==> src/rtl/ray_pixel_source.sv <==
// Ready/valid raster coordinate source: walks H_RES x V_RES pixels, one beat per handshake.
// Optional inter-beat throttle gap enabled by defining RAY_PIXEL_SOURCE_THROTTLE_EN.
module ray_pixel_source #(
  parameter int X_WIDTH    = 10,
  parameter int Y_WIDTH    = 10,
  parameter int H_RES      = 640,
  parameter int V_RES      = 480,
  parameter int GAP_CYCLES = 2
) (
  input  logic               clk,
  input  logic               rst_n,
  input  logic               start,
  input  logic               abort,
  input  logic               ready,
  output logic               valid,
  output logic [X_WIDTH-1:0] pix_x,
  output logic [Y_WIDTH-1:0] pix_y,
  output logic               last,
  output logic               busy,
  output logic               done
);

  localparam logic [X_WIDTH-1:0] X_LAST        = X_WIDTH'(H_RES - 1);
  localparam logic [Y_WIDTH-1:0] Y_LAST        = Y_WIDTH'(V_RES - 1);
  localparam logic               FIRST_IS_LAST = (H_RES == 1) && (V_RES == 1);

`ifdef RAY_PIXEL_SOURCE_THROTTLE_EN
  localparam int GAP_W = (GAP_CYCLES > 1) ? $clog2(GAP_CYCLES) : 1;

  typedef enum logic [1:0] {
    S_IDLE = 2'd0,
    S_SEND = 2'd1,
    S_GAP  = 2'd2
  } state_t;

  logic [GAP_W-1:0] r_gap_cnt;
  logic             w_pos_last;
`else
  typedef enum logic [1:0] {
    S_IDLE = 2'd0,
    S_SEND = 2'd1
  } state_t;

  logic             w_next_last;
`endif

  state_t             r_state;
  logic               r_valid;
  logic [X_WIDTH-1:0] r_pix_x;
  logic [Y_WIDTH-1:0] r_pix_y;
  logic               r_last;
  logic               r_busy;
  logic               r_done;

  logic               w_hs;
  logic               w_at_x_last;
  logic [X_WIDTH-1:0] w_next_x;
  logic [Y_WIDTH-1:0] w_next_y;

  assign w_hs        = r_valid & ready;
  assign w_at_x_last = (r_pix_x == X_LAST);
  assign w_next_x    = w_at_x_last ? '0 : r_pix_x + X_WIDTH'(1);
  assign w_next_y    = w_at_x_last ? r_pix_y + Y_WIDTH'(1) : r_pix_y;

`ifdef RAY_PIXEL_SOURCE_THROTTLE_EN
  assign w_pos_last  = (r_pix_x == X_LAST) && (r_pix_y == Y_LAST);
`else
  assign w_next_last = (w_next_x == X_LAST) && (w_next_y == Y_LAST);
`endif

  // Frame FSM; every output is a register updated here.
  always_ff @(posedge clk or negedge rst_n) begin
    if (!rst_n) begin
      r_state   <= S_IDLE;
      r_valid   <= 1'b0;
      r_pix_x   <= '0;
      r_pix_y   <= '0;
      r_last    <= 1'b0;
      r_busy    <= 1'b0;
      r_done    <= 1'b0;
`ifdef RAY_PIXEL_SOURCE_THROTTLE_EN
      r_gap_cnt <= '0;
`endif
    end else begin
      case (r_state)
        S_IDLE: begin
          r_done <= 1'b0;
          // abort is meaningless here, so start always wins
          if (start) begin
            r_state <= S_SEND;
            r_valid <= 1'b1;
            r_busy  <= 1'b1;
            r_pix_x <= '0;
            r_pix_y <= '0;
            r_last  <= FIRST_IS_LAST;
          end
        end

        S_SEND: begin
          if (abort) begin
            r_state <= S_IDLE;
            r_valid <= 1'b0;
            r_busy  <= 1'b0;
            r_pix_x <= '0;
            r_pix_y <= '0;
            r_last  <= 1'b0;
          end else if (w_hs) begin
            if (r_last) begin
              r_state <= S_IDLE;
              r_valid <= 1'b0;
              r_busy  <= 1'b0;
              r_done  <= 1'b1;
              r_pix_x <= '0;
              r_pix_y <= '0;
              r_last  <= 1'b0;
            end else begin
              r_pix_x <= w_next_x;
              r_pix_y <= w_next_y;
`ifdef RAY_PIXEL_SOURCE_THROTTLE_EN
              // next coordinate is staged during the gap, last re-derived on reassert
              r_state   <= S_GAP;
              r_valid   <= 1'b0;
              r_last    <= 1'b0;
              r_gap_cnt <= GAP_W'(GAP_CYCLES - 1);
`else
              r_last  <= w_next_last;
`endif
            end
          end
        end

`ifdef RAY_PIXEL_SOURCE_THROTTLE_EN
        S_GAP: begin
          if (abort) begin
            r_state   <= S_IDLE;
            r_valid   <= 1'b0;
            r_busy    <= 1'b0;
            r_pix_x   <= '0;
            r_pix_y   <= '0;
            r_last    <= 1'b0;
            r_gap_cnt <= '0;
          end else if (r_gap_cnt == '0) begin
            r_state <= S_SEND;
            r_valid <= 1'b1;
            r_last  <= w_pos_last;
          end else begin
            r_gap_cnt <= r_gap_cnt - GAP_W'(1);
          end
        end
`endif

        default: begin
          r_state <= S_IDLE;
          r_valid <= 1'b0;
          r_busy  <= 1'b0;
          r_done  <= 1'b0;
          r_pix_x <= '0;
          r_pix_y <= '0;
          r_last  <= 1'b0;
        end
      endcase
    end
  end

  assign valid = r_valid;
  assign pix_x = r_pix_x;
  assign pix_y = r_pix_y;
  assign last  = r_last;
  assign busy  = r_busy;
  assign done  = r_done;

endmodule

==> config.mk <==
export PLATFORM = ihp-sg13g2
export DESIGN_NAME = ray_pixel_source
export DESIGN_NICKNAME = d
export VERILOG_FILES = /design/src/rtl/ray_pixel_source.sv
export SDC_FILE = /design/constraint.sdc
export NUM_CORES = 1
export LEC_CHECK = 0
export BUFFER_PORTS_ARGS = -buffer_cell sg13g2_buf_2
export CORE_MARGIN = 20
export CORE_UTILIZATION = 55
export CTS_CLUSTER_SIZE = 4
export DETAILED_ROUTE_END_ITERATION = 8
export PLACE_DENSITY = 0.8
export SLEW_MARGIN = 15
export SYNTH_ARGS = -nofsm -noshare
export SYNTH_HDL_FRONTEND = slang
export SYNTH_SLANG_ARGS = --single-unit
==> constraint.sdc <==
create_clock -name clk -period 1.36 [get_ports clk]
set_input_delay 0 -clock clk [delete_from_list [all_inputs] [get_ports clk]]
set_output_delay 0 -clock clk [all_outputs]
set_load 0.005 [all_outputs]
* After elaboration in Yosys (flattened, before gate mapping)
Index checks and enable logic that the tools add are counted.
Widths: inputs -> output; s select.
** Word-level totals
- Register bits :: 25
- Output and inout bits :: 24
- Input port bits :: 5
- Logic and storage cells :: 54
** Cells by class
- Add/sub/neg operators :: 2
- Reduce and logical (&&, ||, !) cells :: 5
- Bitwise operators :: 1
- Multiplexer cells :: 30
- Equality and inequality tests :: 10
** Operator list (count)
- $mux 10 :: 9
- $pmux 10 s2 :: 2
- $add 10x1->10 const B :: 2
- $eq 10x10->1 const B :: 2
- $mux 1 :: 12
- $eq 10x9->1 const B :: 1
- $mux 2 :: 4
- $ne 2x2->1 const B :: 4
- $ne 3x3->1 const B :: 2
- $reduce_and 3->1 :: 2
- $pmux 1 s2 :: 2
- $pmux 2 s2 :: 1
- $eq 2x1->1 const B :: 1
- $logic_not 2->1 :: 1
- $reduce_and 2->1 :: 1
- $and 1x1->1 :: 1
- $logic_and 1x1->1 :: 1

* Logic depth before layout (Yosys ltp)
Gate-level depths: netlist (run 1).
- Depth after elaboration :: 8
- Mapped depth :: 8
- Gate-level depth less buffers :: 5

* Worst setup path before layout (run 1)
No wires, ideal clock.
- Kind :: register to register
- From :: register r_pix_x[0] (netlist: pix_x[0])
- To :: register r_last (netlist: last)
- Stages on the path, launching flop included :: 9
- Arrival time :: 1.113 ns
- Path buffers :: 3
- Required time :: 1.243 ns
- Clock period less this slack :: 1.230 ns
- Setup time :: 0.117 ns
- Setup slack :: 0.130 ns
- Cells stage by stage :: dfrbpq_1 buf_8 and4_1 buf_8 and3_1 buf_8 nand4_1 a221oi_1 a21o_1
** On the way
- Longest elaborated chain between the ends :: 8
- Elaborated cells between the ends (all ways) :: 11
- Those cells by class :: 1 x add/sub; 3 x eq/ne; 6 x mux; 1 x reduce/logical
** RTL lines
- start: declaration :: line 49 : logic [X_WIDTH-1:0] r_pix_x;
- start signal: assignment :: line 117 : r_pix_x <= w_next_x;
- $add 10x1->10 / $eq 10x10->1 (equally long branches) :: line 62, 61
- $mux 10 (on tied branches) :: line 62, 63
- $eq 10x10->1 / $eq 10x9->1 (equally long branches) :: line 68 : assign w_next_last = (w_next_x == X_LAST) && (w_next_y == Y_LAST);
- $logic_and 1x1->1 (*) :: line 68
- $mux 1 (*) :: line 108 : if (r_last) begin
- $mux 1 (*) :: line 107 : end else if (w_hs) begin
- $mux 1 (*) :: line 100 : if (abort) begin
- $pmux 1 s2 (*) :: line 85 : case (r_state)
- end signal: assignment :: line 126 : r_last <= w_next_last;
- end: declaration :: line 51 : logic r_last;
Every way passes the cells marked *; elsewhere a longest branch is shown, timed or not. The select of a mux whose other input is x is not followed.
A chain may end at the register's enable or synchronous reset.

* Worst setup path in the final report (run 1)
- From :: register r_pix_x[5] (netlist: pix_x[5])
- To :: register r_pix_y[9] (netlist: pix_y[9])
** On the way
- Longest elaborated chain between the ends :: 6
** RTL lines
- $eq 10x10->1 :: line 61 : assign w_at_x_last = (r_pix_x == X_LAST);
- $mux 10 :: line 63 : assign w_next_y = w_at_x_last ? r_pix_y + Y_WIDTH'(1) : r_pix_y;
- $mux 10 :: line 108
- $mux 10 :: line 107
- $mux 10 :: line 100
- $pmux 10 s2 :: line 85
- end signal: assignment :: line 118 : r_pix_y <= w_next_y;
- end: declaration :: line 50 : logic [Y_WIDTH-1:0] r_pix_y;
Every way passes these cells. The select of a mux whose other input is x is not followed.

==> reports/summary.txt, run 1 <==
Run status: finished clean
Clk pwr share: 17.6%
Ant diodes: 0
IO buf count: 28
Max-cap violations: 0
CTS tree: done
WL/cell: 25.4 µm
Ranking of synthesized cells by area: dfrbpq_1 (45%), o21ai_1 (11%), nand3_1 (5.8%)
Tap Cells: 0
GPL Wtd Cong: 0.493
Antenna violations before repair: 0
Post-DP HPWL: 3.91 mm
Synthesized area per cell: 15.2 µm²
Vias in the first global route: 1312
Placed insts: 197
Max Slew Vio Count: 0
Worst Max-Slew Pin Slew: 0.222 ns
Combinational power share: 9.0%
LEAKAGE: 107 nW
Share of layout cells above drive strength 1: 20.2%
Worst Path Required: 1.45 ns
Worst min path class: in2async
Sequential share of the synthesized area: 44.8%
DRT Wirelength: 5.28 mm
TritonCTS buffer count: 5
DRC Markers: 0
Metal3 WL: 2.14 mm
Pin count of the biggest net entering global routing: 9
H-tree depth: 2
Synthesized Nets: 170
Final setup fails: 0
Final hold violation count: 0
Total power: 1.28 mW
CP Max Fanout: 6
Vias per std cell: 6.68
Switch Pwr: 235 µW
CTS max path bufs: 2
Synth area leader: dfrbpq_1
Post-synth top area share: 44.8%
Row Count: 17
Via count: 1390
Die X: 108 µm
Mapped Area: 0.00251 mm²
Top sig layer: Metal4
Relative slew slack: 91.2%
Worst-path clk slew: 0.07 ns
Layout Cells excl Fill: 208
Pre-CTS setup slack: 0.0163 ns
Fin Hold WS: 0.0192 ns
I/O Pins: 29
First-pass GRT wire length: 8.43 mm
Setup ws final: 0.0507 ns
Worst Setup End Kind: register
Layout Area Growth over Synthesis: 13.1%
Worst IR Drop VDD: 3170 µV
Iteration-0 DRC Markers: 140
Full die area: 0.0116 mm²
Critical Path AT: 1.40 ns
Final non-filler cell area: 0.00284 mm²
Number of routed nets with antenna violations: 0
Setup TNS: 0 ns
Worst Skew: 0.00815 ns
Top_reg_cell synth: dfrbpq_1
CTS sink count: 23
Startpoint Class: register
Core area: 0.00432 mm²
Initial DRT Pass Iterations: 4
Worst-Skew Late Latency: 0.21 ns
Synth Instances: 165
GRT Total Usage: 6.76%
Flops & latches, synth: 23
Wl on Metal2: 2.84 mm
Reg power frac: 73.4%
Min Tclk post-route: 1.31 ns
Crit path kind: reg2reg
Final cycle utilization of the critical path: 96.3%
Clk root buf: buf_2
Max Fclk: 0.764 GHz
Ys Warns: 1
Placed Area: 0.00273 mm²
Sw Ratio: 18.4%
Post-synth cell types: 26
Die H: 108 µm
P_int: 1.04 mW
Max-fanout violation count: 0
Final net count: 214
Metal4 wire len: 293 µm
Grt total ovfl: 0
Starting Density: 58.2%
Final core utilization: 65.8%
P per Cell Area: 449 mW/mm²
-- placed cells by master, fill, tap and decap left out, types with 2 or more instances in the layout --
master,n
nor4_1,2
nand2_1,12
buf_2,34
nor3_1,3
nand3_1,16
nor2b_1,2
nand4_1,5
nor3_2,2
a221oi_1,2
a21oi_1,12
o21ai_1,31
buf_1,16
dfrbpq_1,20
nor2_1,7
a21o_1,7
inv_1,11
and2_1,5
nand2b_1,5
and3_1,3
dfrbpq_2,3
-- routing by layer --
layer   GRT usage [%]  vias to the layer above
Metal1              -                      695
Metal2           18.2                      631
Metal3           9.63                       64
Metal4          0.433                        0
Metal5              0                        -
-- what timing repair did --
item | in CTS | in global routing
endpoints found under the setup margin | 1 | 8
setup buffers | 1 | 3
hold buffers | 1 | 0
pin swaps | 2 | 3
hold endpoints to repair | 1 | 0
gates resized for setup | 0 | 5
gates cloned | 0 | 0
-- synthesized netlist by cell type (3+ instances only) --
cell       n
o21ai_1   31
dfrbpq_1  23
nand3_1   16
a21oi_1   12
nand2_1   12
inv_1     10
a21o_1     7
nor2_1     7
buf_1      6
and2_1     5
nand2b_1   5
nand4_1    5
buf_8      4
and3_1     3
nor3_1     3
-- final cells by class --
type	count	area [µm²]
fill	214	1480
multi-input combinational	122	1200
sequential	23	1130
timing repair buffer	47	410
inverter	10	54.4
clock buffer	5	45.4
clock inverter	1	5.44
-- critical path: stages, from the launching register on --
cell	delay, ns
dfrbpq_1	0.24
nand4_1	0.15
buf_4	0.12
nor3_2	0.17
buf_1	0.12
nand3_1	0.12
a21o_1	0.16
a21o_1	0.12
-- final timing paths --
kind                       startpoint       end  slack (ns)  cells after the start
max                          pix_x[5]  pix_y[9]        0.05                      7
min                             rst_n  pix_y[2]        0.02                      1
max reg2reg                  pix_x[5]  pix_y[9]        0.05                      7
min reg2reg                  pix_y[2]  pix_y[2]        0.34                      1
max in group asynchronous       rst_n  pix_x[3]        1.05                      2
min in group clk                abort      done        0.05                      4
-- power by group through the flow --
stage                     Combinational [mW]  Clock [mW]  Sequential [mW]
after CTS                              0.115       0.226            0.937
final                                  0.115       0.225            0.937
after floorplan                       0.0709           0            0.954
after detailed placement               0.111           0            0.956
after global routing                   0.130       0.250            0.938
after global placement                 0.109           0            0.955
-- flip-flops by register name, indices dropped and copies added, names as in the netlist --
name	flops
pix_y	10
done	1
last	1
pix_x	10
busy	1
-- cell families (layout without fill, tap and decap cells) --
family          count (synthesis)  count (layout)  synth area share (%)
compound gates                 53              53                  20.6
buf+inv                        20              63                  7.65
flops                          23              23                  44.8
mux                             1               1                 0.722
simple gates                   68              68                  26.1
No activity file was read; power rests on OpenSTA's default activity.
==> run 2, diff against run 1 <==
ABC_AREA = 1   (was default)
CORE_UTILIZATION = 54   (was 55)
==> run 2 against run 1 <==
Compared with the run above: the run now ends with negative setup slack unresolved; first-iteration DRC count down 8.6%; non-clock buffer count up 24; worst setup slack worse by 0.19 ns.
==> reports/summary.txt, run 2 <==
RR Startpoint: pix_x[3]
Worst Max-Slew Pin Slew: 0.244 ns (+0.0224 ns)
Mapped Area: 0.00230 mm² (-8.5%)
Final setup fails: 7 (+7)
DRT Wirelength: 5.39 mm (+2.1%)
WL/cell: 22.3 µm (-12%)
Combinational power share: 21.4% (+12 points)
Ant diodes: 0 (unchanged)
Via count: 1405 (+1.1%)
Final cycle utilization of the critical path: 110% (+14 points)
CP max-delay cell: dfrbpq_2
Fin Hold WS: 0.0305 ns (+0.0114 ns)
Tap Cells: 0 (unchanged)
Pre-CTS setup slack: -0.0938 ns (-0.110 ns)
Post-synth cell types: 21 (-19%)
Synth cell count leaders: nand2_1 (36), dfrbpq_1 (23), inv_1 (23)
Vias in the first global route: 1302 (-0.76%)
Max Fclk: 0.669 GHz (-12%)
Synthesized Nets: 171 (+0.59%)
Reg power frac: 63.7% (-9.7 points)
Startpoint Class: register
Worst-Skew Late Latency: 0.20 ns (about the same)
Commonest non-fill, non-tap cell in the layout: buf_1
Final hold violation count: 0 (unchanged)
P_int: 1.20 mW (+15%)
Cells along the critical path: nand2_2 -> nor2_2 -> nand4_1 -> buf_1 -> nor3_2 -> inv_1 -> nand2_1 -> nand3_1 -> nor3_2 -> nand2_2 -> nor2_2 -> nand3_1 -> nand2_1
Number of routed nets with antenna violations: 0 (unchanged)
Crit path kind: reg2reg
Synth Instances: 166 (+0.61%)
Setup ws final: -0.134 ns (-0.185 ns)
Synthesized area per cell: 13.8 µm² (-9.1%)
Final net count: 246 (+15%)
TritonCTS buffer count: 5 (unchanged)
Reg area: 0.00113 mm² (+0.16%)
CP Max Fanout: 3 (-3)
Critical Path AT: 1.59 ns (+0.19 ns)
Pin count of the biggest net entering global routing: 9 (unchanged)
GPL Wtd Cong: 0.489 (-0.85%)
Failing checks: negative setup slack
Clk pwr share: 14.9% (-2.7 points)
P per Cell Area: 539 mW/mm² (+20%)
Full die area: 0.0111 mm² (-4.3%)
Share of layout cells above drive strength 1: 25.2% (+5.0 points)
Crit path from: pix_x[3]
Most common cell in the netlist: nand2_1
Worst Skew: 0.00772 ns (-0.000431 ns)
Worst-path clk slew: 0.07 ns (about the same)
Die X: 105 µm (-2.2%)
Worst flop-to-flop path endpoint: last
CTS max path bufs: 2 (unchanged)
Ys Warns: 1 (unchanged)
Antenna violations before repair: 0 (unchanged)
Row Count: 16 (-1)
GRT Total Usage: 6.66% (-0.10 points)
Die H: 105 µm (-2.2%)
Worst IR Drop VDD: 4920 µV (+55%)
Core area: 0.00392 mm² (-9.2%)
Sequential share of the synthesized area: 49.0% (+4.2 points)
Max-fanout violation count: 0 (unchanged)
Number of cells on the critical path: 13 (+6)
Post-DP HPWL: 3.94 mm (+0.75%)
H-tree depth: 2 (unchanged)
Relative slew slack: 90.3% (-0.89 points)
Ranking of synthesized cells by area: dfrbpq_1 (49%), nand2_1 (11%), o21ai_1 (7.9%)
Clk root buf: buf_2
Worst Path Required: 1.45 ns (about the same)
Multi-input logic area: 0.00107 mm² (-10%)
Switch Pwr: 406 µW (+73%)
Grt total ovfl: 0 (unchanged)
CTS sink count: 23 (unchanged)
Fill cells: 193 (-9.8%)
Top_reg_cell synth: dfrbpq_1
Iteration-0 DRC Markers: 128 (-8.6%)
Initial DRT Pass Iterations: 4 (unchanged)
Min Tclk post-route: 1.49 ns (+0.185 ns)
DRC Markers: 0 (unchanged)
Sw Ratio: 25.2% (+6.8 points)
Run status: finished with violations
Total power: 1.61 mW (+26%)
R2R cell count: 13 (+6)
Buffer and inverter count on the worst path: 2 (unchanged)
CP endpoint: last
Max Slew Vio Count: 0 (unchanged)
Flops & latches, synth: 23 (unchanged)
Cell family with most CP delay: simple AND/OR/NAND/NOR gates
Vias per std cell: 5.81 (-13%)
Starting Density: 58.7% (+0.46 points)
Layout Area Growth over Synthesis: 29.8%
Worst Setup End Kind: register
IO buf count: 28 (unchanged)
LEAKAGE: 71.4 nW (-34%)
Crit-path max cell delay: 0.21 ns (-0.03 ns)
I/O Pins: 29 (unchanged)
Max-cap violations: 0 (unchanged)
CTS tree: done
RSZ-0062 raised after global routing: true
Post-synth top area share: 49.0% (+4.2 points)
Worst min path class: in2async
Synth area leader: dfrbpq_1
Most frequent cells in the layout: buf_1 (41), buf_2 (36), nand2_1 (29)
First-pass GRT wire length: 7.98 mm (-5.4%)
Reg2Reg Setup Slack: -0.13 ns (-0.19 ns)
==> run 2: changes by cell type after synthesis, moves of 4 or more <==
cell	change
and2_1	-4
nand3_1	-5
nor3_1	+4
inv_1	+13
buf_1	-4
a21oi_1	-4
nor2_1	+11
nand2_1	+24
a21o_1	-7
o21ai_1	-11
buf_8	-4
nand2b_1	-4
==> run 2: layer usage <==
layer   vias to the layer above  wire length, µm  global-route usage [%]
Metal3                       69             2060                    9.10
Metal2                      629             2910                    18.9
Metal4                        0              418                       0
Metal5                        -                0                       0
Metal1                      707                -                       -
==> run 2: how the worst min path moves through the flow <==
stage | startpoint | slack, ns | endpoint | cells past startpoint
2_1_floorplan | rst_n | 0.1 | busy | 0
3_3_place_gp | start | 0.20 | busy | 3
3_5_place_dp | start | 0.21 | busy | 3
4_1_cts | abort | 0.01 | done | 4
5_1_grt | rst_n | 0.005 | pix_y[5] | 1
6_report | rst_n | 0.03 | pix_y[5] | 1
==> run 2: power by group through the flow <==
stage | Sequential [mW] | Clock, mW | Combinational, mW
5_1_grt | 1.03 | 0.274 | 0.389
6_report | 1.03 | 0.240 | 0.344
3_5_place_dp | 1.04 | 0 | 0.331
3_3_place_gp | 1.04 | 0 | 0.318
2_1_floorplan | 1.05 | 0 | 0.173
4_1_cts | 1.02 | 0.246 | 0.337
==> run 2: kinds of logic (layout without fill, tap and decap cells) <==
group	count (synthesis)	count (layout)	synth area share, %
AOI/OAI and AO/OA	28	28	11.0
and+or+nand+nor	84	84	30.4
DFF	23	23	49.0
xor gates and xnor gates	4	4	2.53
buffers and inverters	27	103	7.02
==> run 2: cell type report <==
cell class,instances,area share [%]
clock buffers,7,2.01
flip-flops and latches,23,38.0
inverters,24,4.44
multi-input cells,116,35.9
clock inverters,1,0.182
repair buffers,71,19.5
==> run 2: repair_timing <==
item                                   CTS  global route
pin swaps                                3            15
setup endpoints to repair                4            13
resized for setup                        3            14
setup buffers                            3            10
hold buffers                             1             0
endpoints found under the hold margin    1             0
==> run 2: worst register-to-register path, stage delays in order (launching register included) <==
cell and delay, ns:
dfrbpq_2 0.21, nand2_2 0.07, nor2_2 0.08, nand4_1 0.18, buf_1 0.15, nor3_2 0.14, inv_1 0.05, nand2_1 0.04
nand3_1 0.11, nor3_2 0.11, nand2_2 0.07, nor2_2 0.06, nand3_1 0.07, nand2_1 0.04
==> run 2: through the flow <==
| step | instances | utilization, % | TNS (ns) | area, µm² |
|---|---|---|---|---|
| floorplan | 166 | - | -0.147 | 2300 |
| global placement | 222 | 70.3 | 0 | 2760 |
| detailed placement | 222 | 70.3 | -0.188 | 2760 |
| CTS | 234 | 73.4 | -0.189 | 2880 |
| global route | 242 | 76.2 | -1.47 | 2980 |
| finish | 242 | 76.2 | -0.613 | 2980 |
==> run 3, diff against run 2 <==
CORE_UTILIZATION = 50   (was 54)
PLACE_DENSITY = 0.75   (was 0.8)
==> run 3 against run 2 <==
Compared with the run above: the run still ends with negative setup slack unresolved; clock power up 2%; global-route usage shrank 0.29 points; sequential cell count unchanged; via count down 4.1%; utilization decreased by 7.8 points; die area rose by 4.9%; power fell by 0.57%; critical path type unchanged; critical endpoint is now pix_y[9]; largest cell class unchanged.
==> reports/summary.txt, run 3 (synthesis gave the netlist of run 2 again) <==
Final hold violation count: 0 (unchanged)
Antenna violations before repair: 0 (unchanged)
CTS max path bufs: 2 (unchanged)
WL/cell: 21.2 µm (-5.0%)
Full die area: 0.0116 mm² (+4.9%)
Final net count: 245 (-0.41%)
Crit path kind: reg2reg
Die H: 108 µm (+2.4%)
Die X: 108 µm (+2.4%)
Placed Area: 0.00277 mm² (+0.53%)
P per Cell Area: 542 mW/mm² (+0.59%)
CP Max Fanout: 3 (unchanged)
Row Count: 17 (+1)
Worst Skew: 0.0120 ns (+0.00427 ns)
Setup TNS: -0.610 ns (+0.00306 ns)
R2R cell count: 11 (-2)
Max-fanout violation count: 0 (unchanged)
Worst-path clk slew: 0.08 ns (about the same)
Iteration-0 DRC Markers: 68 (-47%)
Ant diodes: 0 (unchanged)
Worst flop-to-flop path endpoint: pix_y[9]
Max-cap violations: 0 (unchanged)
Hold EP: done
Placed insts: 224 (+0.90%)
Number of routed nets with antenna violations: 0 (unchanged)
Relative slew slack: 90.6% (+0.37 points)
Fill cells: 232 (+20%)
Share of layout cells above drive strength 1: 23.7% (-1.6 points)
Worst min path class: in2reg
Pre-CTS setup slack: -0.0422 ns (+0.0516 ns)
Clk root buf: buf_2
Min-Delay Startpoint: abort
Core area: 0.00432 mm² (+10%)
Min Tclk post-route: 1.54 ns (+0.0434 ns)
Tap Cells: 0 (unchanged)
Final cycle utilization of the critical path: 113% (+3.2 points)
H-tree depth: 2 (unchanged)
GRT Total Usage: 6.37% (-0.29 points)
CTS tree: done
LEAKAGE: 98.4 nW (+38%)
Reg2Reg Setup Slack: -0.18 ns (-0.04 ns)
Vias in the first global route: 1311 (+0.69%)
Max Fclk: 0.650 GHz (-2.8%)
DRC Markers: 0 (unchanged)
Hold depth: 4
Vias per std cell: 5.59 (-3.7%)
Pin count of the biggest net entering global routing: 9 (unchanged)
First-pass GRT wire length: 7.96 mm (-0.18%)
GPL Wtd Cong: 0.505 (+3.4%)
Max Slew Vio Count: 0 (unchanged)
Crit-path max cell delay: 0.20 ns (about the same)
Fin Hold WS: 0.00766 ns (-0.0229 ns)
Layout Area Growth over Synthesis: 28.3%
Initial DRT Pass Iterations: 4 (unchanged)
Post-DP HPWL: 3.93 mm (-0.21%)
Cells along the critical path: nand2_2 -> nor2_2 -> nand4_1 -> nor3_2 -> nand4_1 -> nor3_2 -> buf_2 -> nand4_1 -> nand2_1 -> nand2_2 -> nand2_2
Worst IR Drop VDD: 6080 µV (+24%)
Worst Max-Slew Pin Slew: 0.235 ns (-0.00925 ns)
TritonCTS buffer count: 5 (unchanged)
RR Startpoint: pix_x[3]
Worst Path Required: 1.46 ns (about the same)
Worst-Skew Late Latency: 0.21 ns (about the same)
IO buf count: 28 (unchanged)
Startpoint Class: register
Failing checks: negative setup slack
I/O Pins: 29 (unchanged)
Critical Path AT: 1.64 ns (+0.05 ns)
Via count: 1347 (-4.1%)
CP max-delay cell: dfrbpq_2
Setup ws final: -0.178 ns (-0.0434 ns)
Grt total ovfl: 0 (unchanged)
Final non-filler cell area: 0.00295 mm² (-1.2%)
CTS sink count: 23 (unchanged)
RSZ-0062 raised after global routing: true
Layout Cells excl Fill: 241 (-0.41%)
Worst Setup End Kind: register
DRT Wirelength: 5.10 mm (-5.3%)
Starting Density: 53.2% (-5.4 points)
Final setup fails: 5 (-2)
Run status: finished with violations
Most frequent cells in the layout: buf_2 (38), buf_1 (38), nand2_1 (32)
-- run 3: cell types whose count changed in the layout (fill, tap and decap cells not counted) --
cell	delta
buf_1	-3
nor2_1	+2
nand2_1	+3
nor3_1	+2
nand2_2	-3
buf_2	+2
dfrbpq_2	+1
nor2_2	-2
dfrbpq_1	-1
nor3_2	-2
-- run 3: report_power, final --
group	switching (mW)	internal (mW)	total, mW
Clock	0.152	0.0922	0.244
Sequential	0.0280	0.997	1.02
Combinational	0.216	0.115	0.331
-- run 3: repair_timing --
action / CTS / global route
setup buffers: 1 / 7
endpoints found under the setup margin: 4 / 14
resized for setup: 2 / 11
cloned: 0 / 0
pin swaps: 1 / 7
hold endpoints to repair: 1 / 0
hold buffers: 1 / 0
-- run 3: worst max-delay path, delay by kind of cell (launching register included) --
kind | cells | cell delay (ns)
buffers and inverters | 1 | 0.13
DFF | 1 | 0.20
and+or+nand+nor | 10 | 1.11
-- run 3: cell type report --
class / instances / area [µm²] / area share (%)
clock buffer: 7 / 59.9 / 2.03
clock inverter: 1 / 5.44 / 0.185
inverter: 24 / 132 / 4.49
multi-input combinational: 116 / 1040 / 35.2
sequential: 23 / 1140 / 38.5
timing repair buffer: 70 / 577 / 19.6
-- run 3: stage by stage --
step,utilization [%],power (mW)
floorplan,-,1.22
global placement,64.2,1.36
detailed placement,64.2,1.37
CTS,66.4,1.60
global route,68.3,1.68
finish,68.3,1.60
-- run 3: how the worst max path moves through the flow --
stage | start | endpoint | slack, ns | cells after the start
5_1_grt | pix_x[3] | pix_y[9] | -0.37 | 11
3_3_place_gp | pix_x[0] | last | 0.01 | 13
4_1_cts | pix_x[3] | last | -0.04 | 11
6_report | pix_x[3] | pix_y[9] | -0.18 | 11
3_5_place_dp | pix_x[3] | pix_y[9] | -0.04 | 11
2_1_floorplan | pix_x[0] | pix_y[9] | -0.08 | 11
-- run 3: per-layer routing --
metal   up-vias  GRT usage [%]  routed length, µm
Metal5        -              0                  0
Metal4        0              0                301
Metal3       50           9.20               2030
Metal2      596           17.3               2770
Metal1      701              -                  -
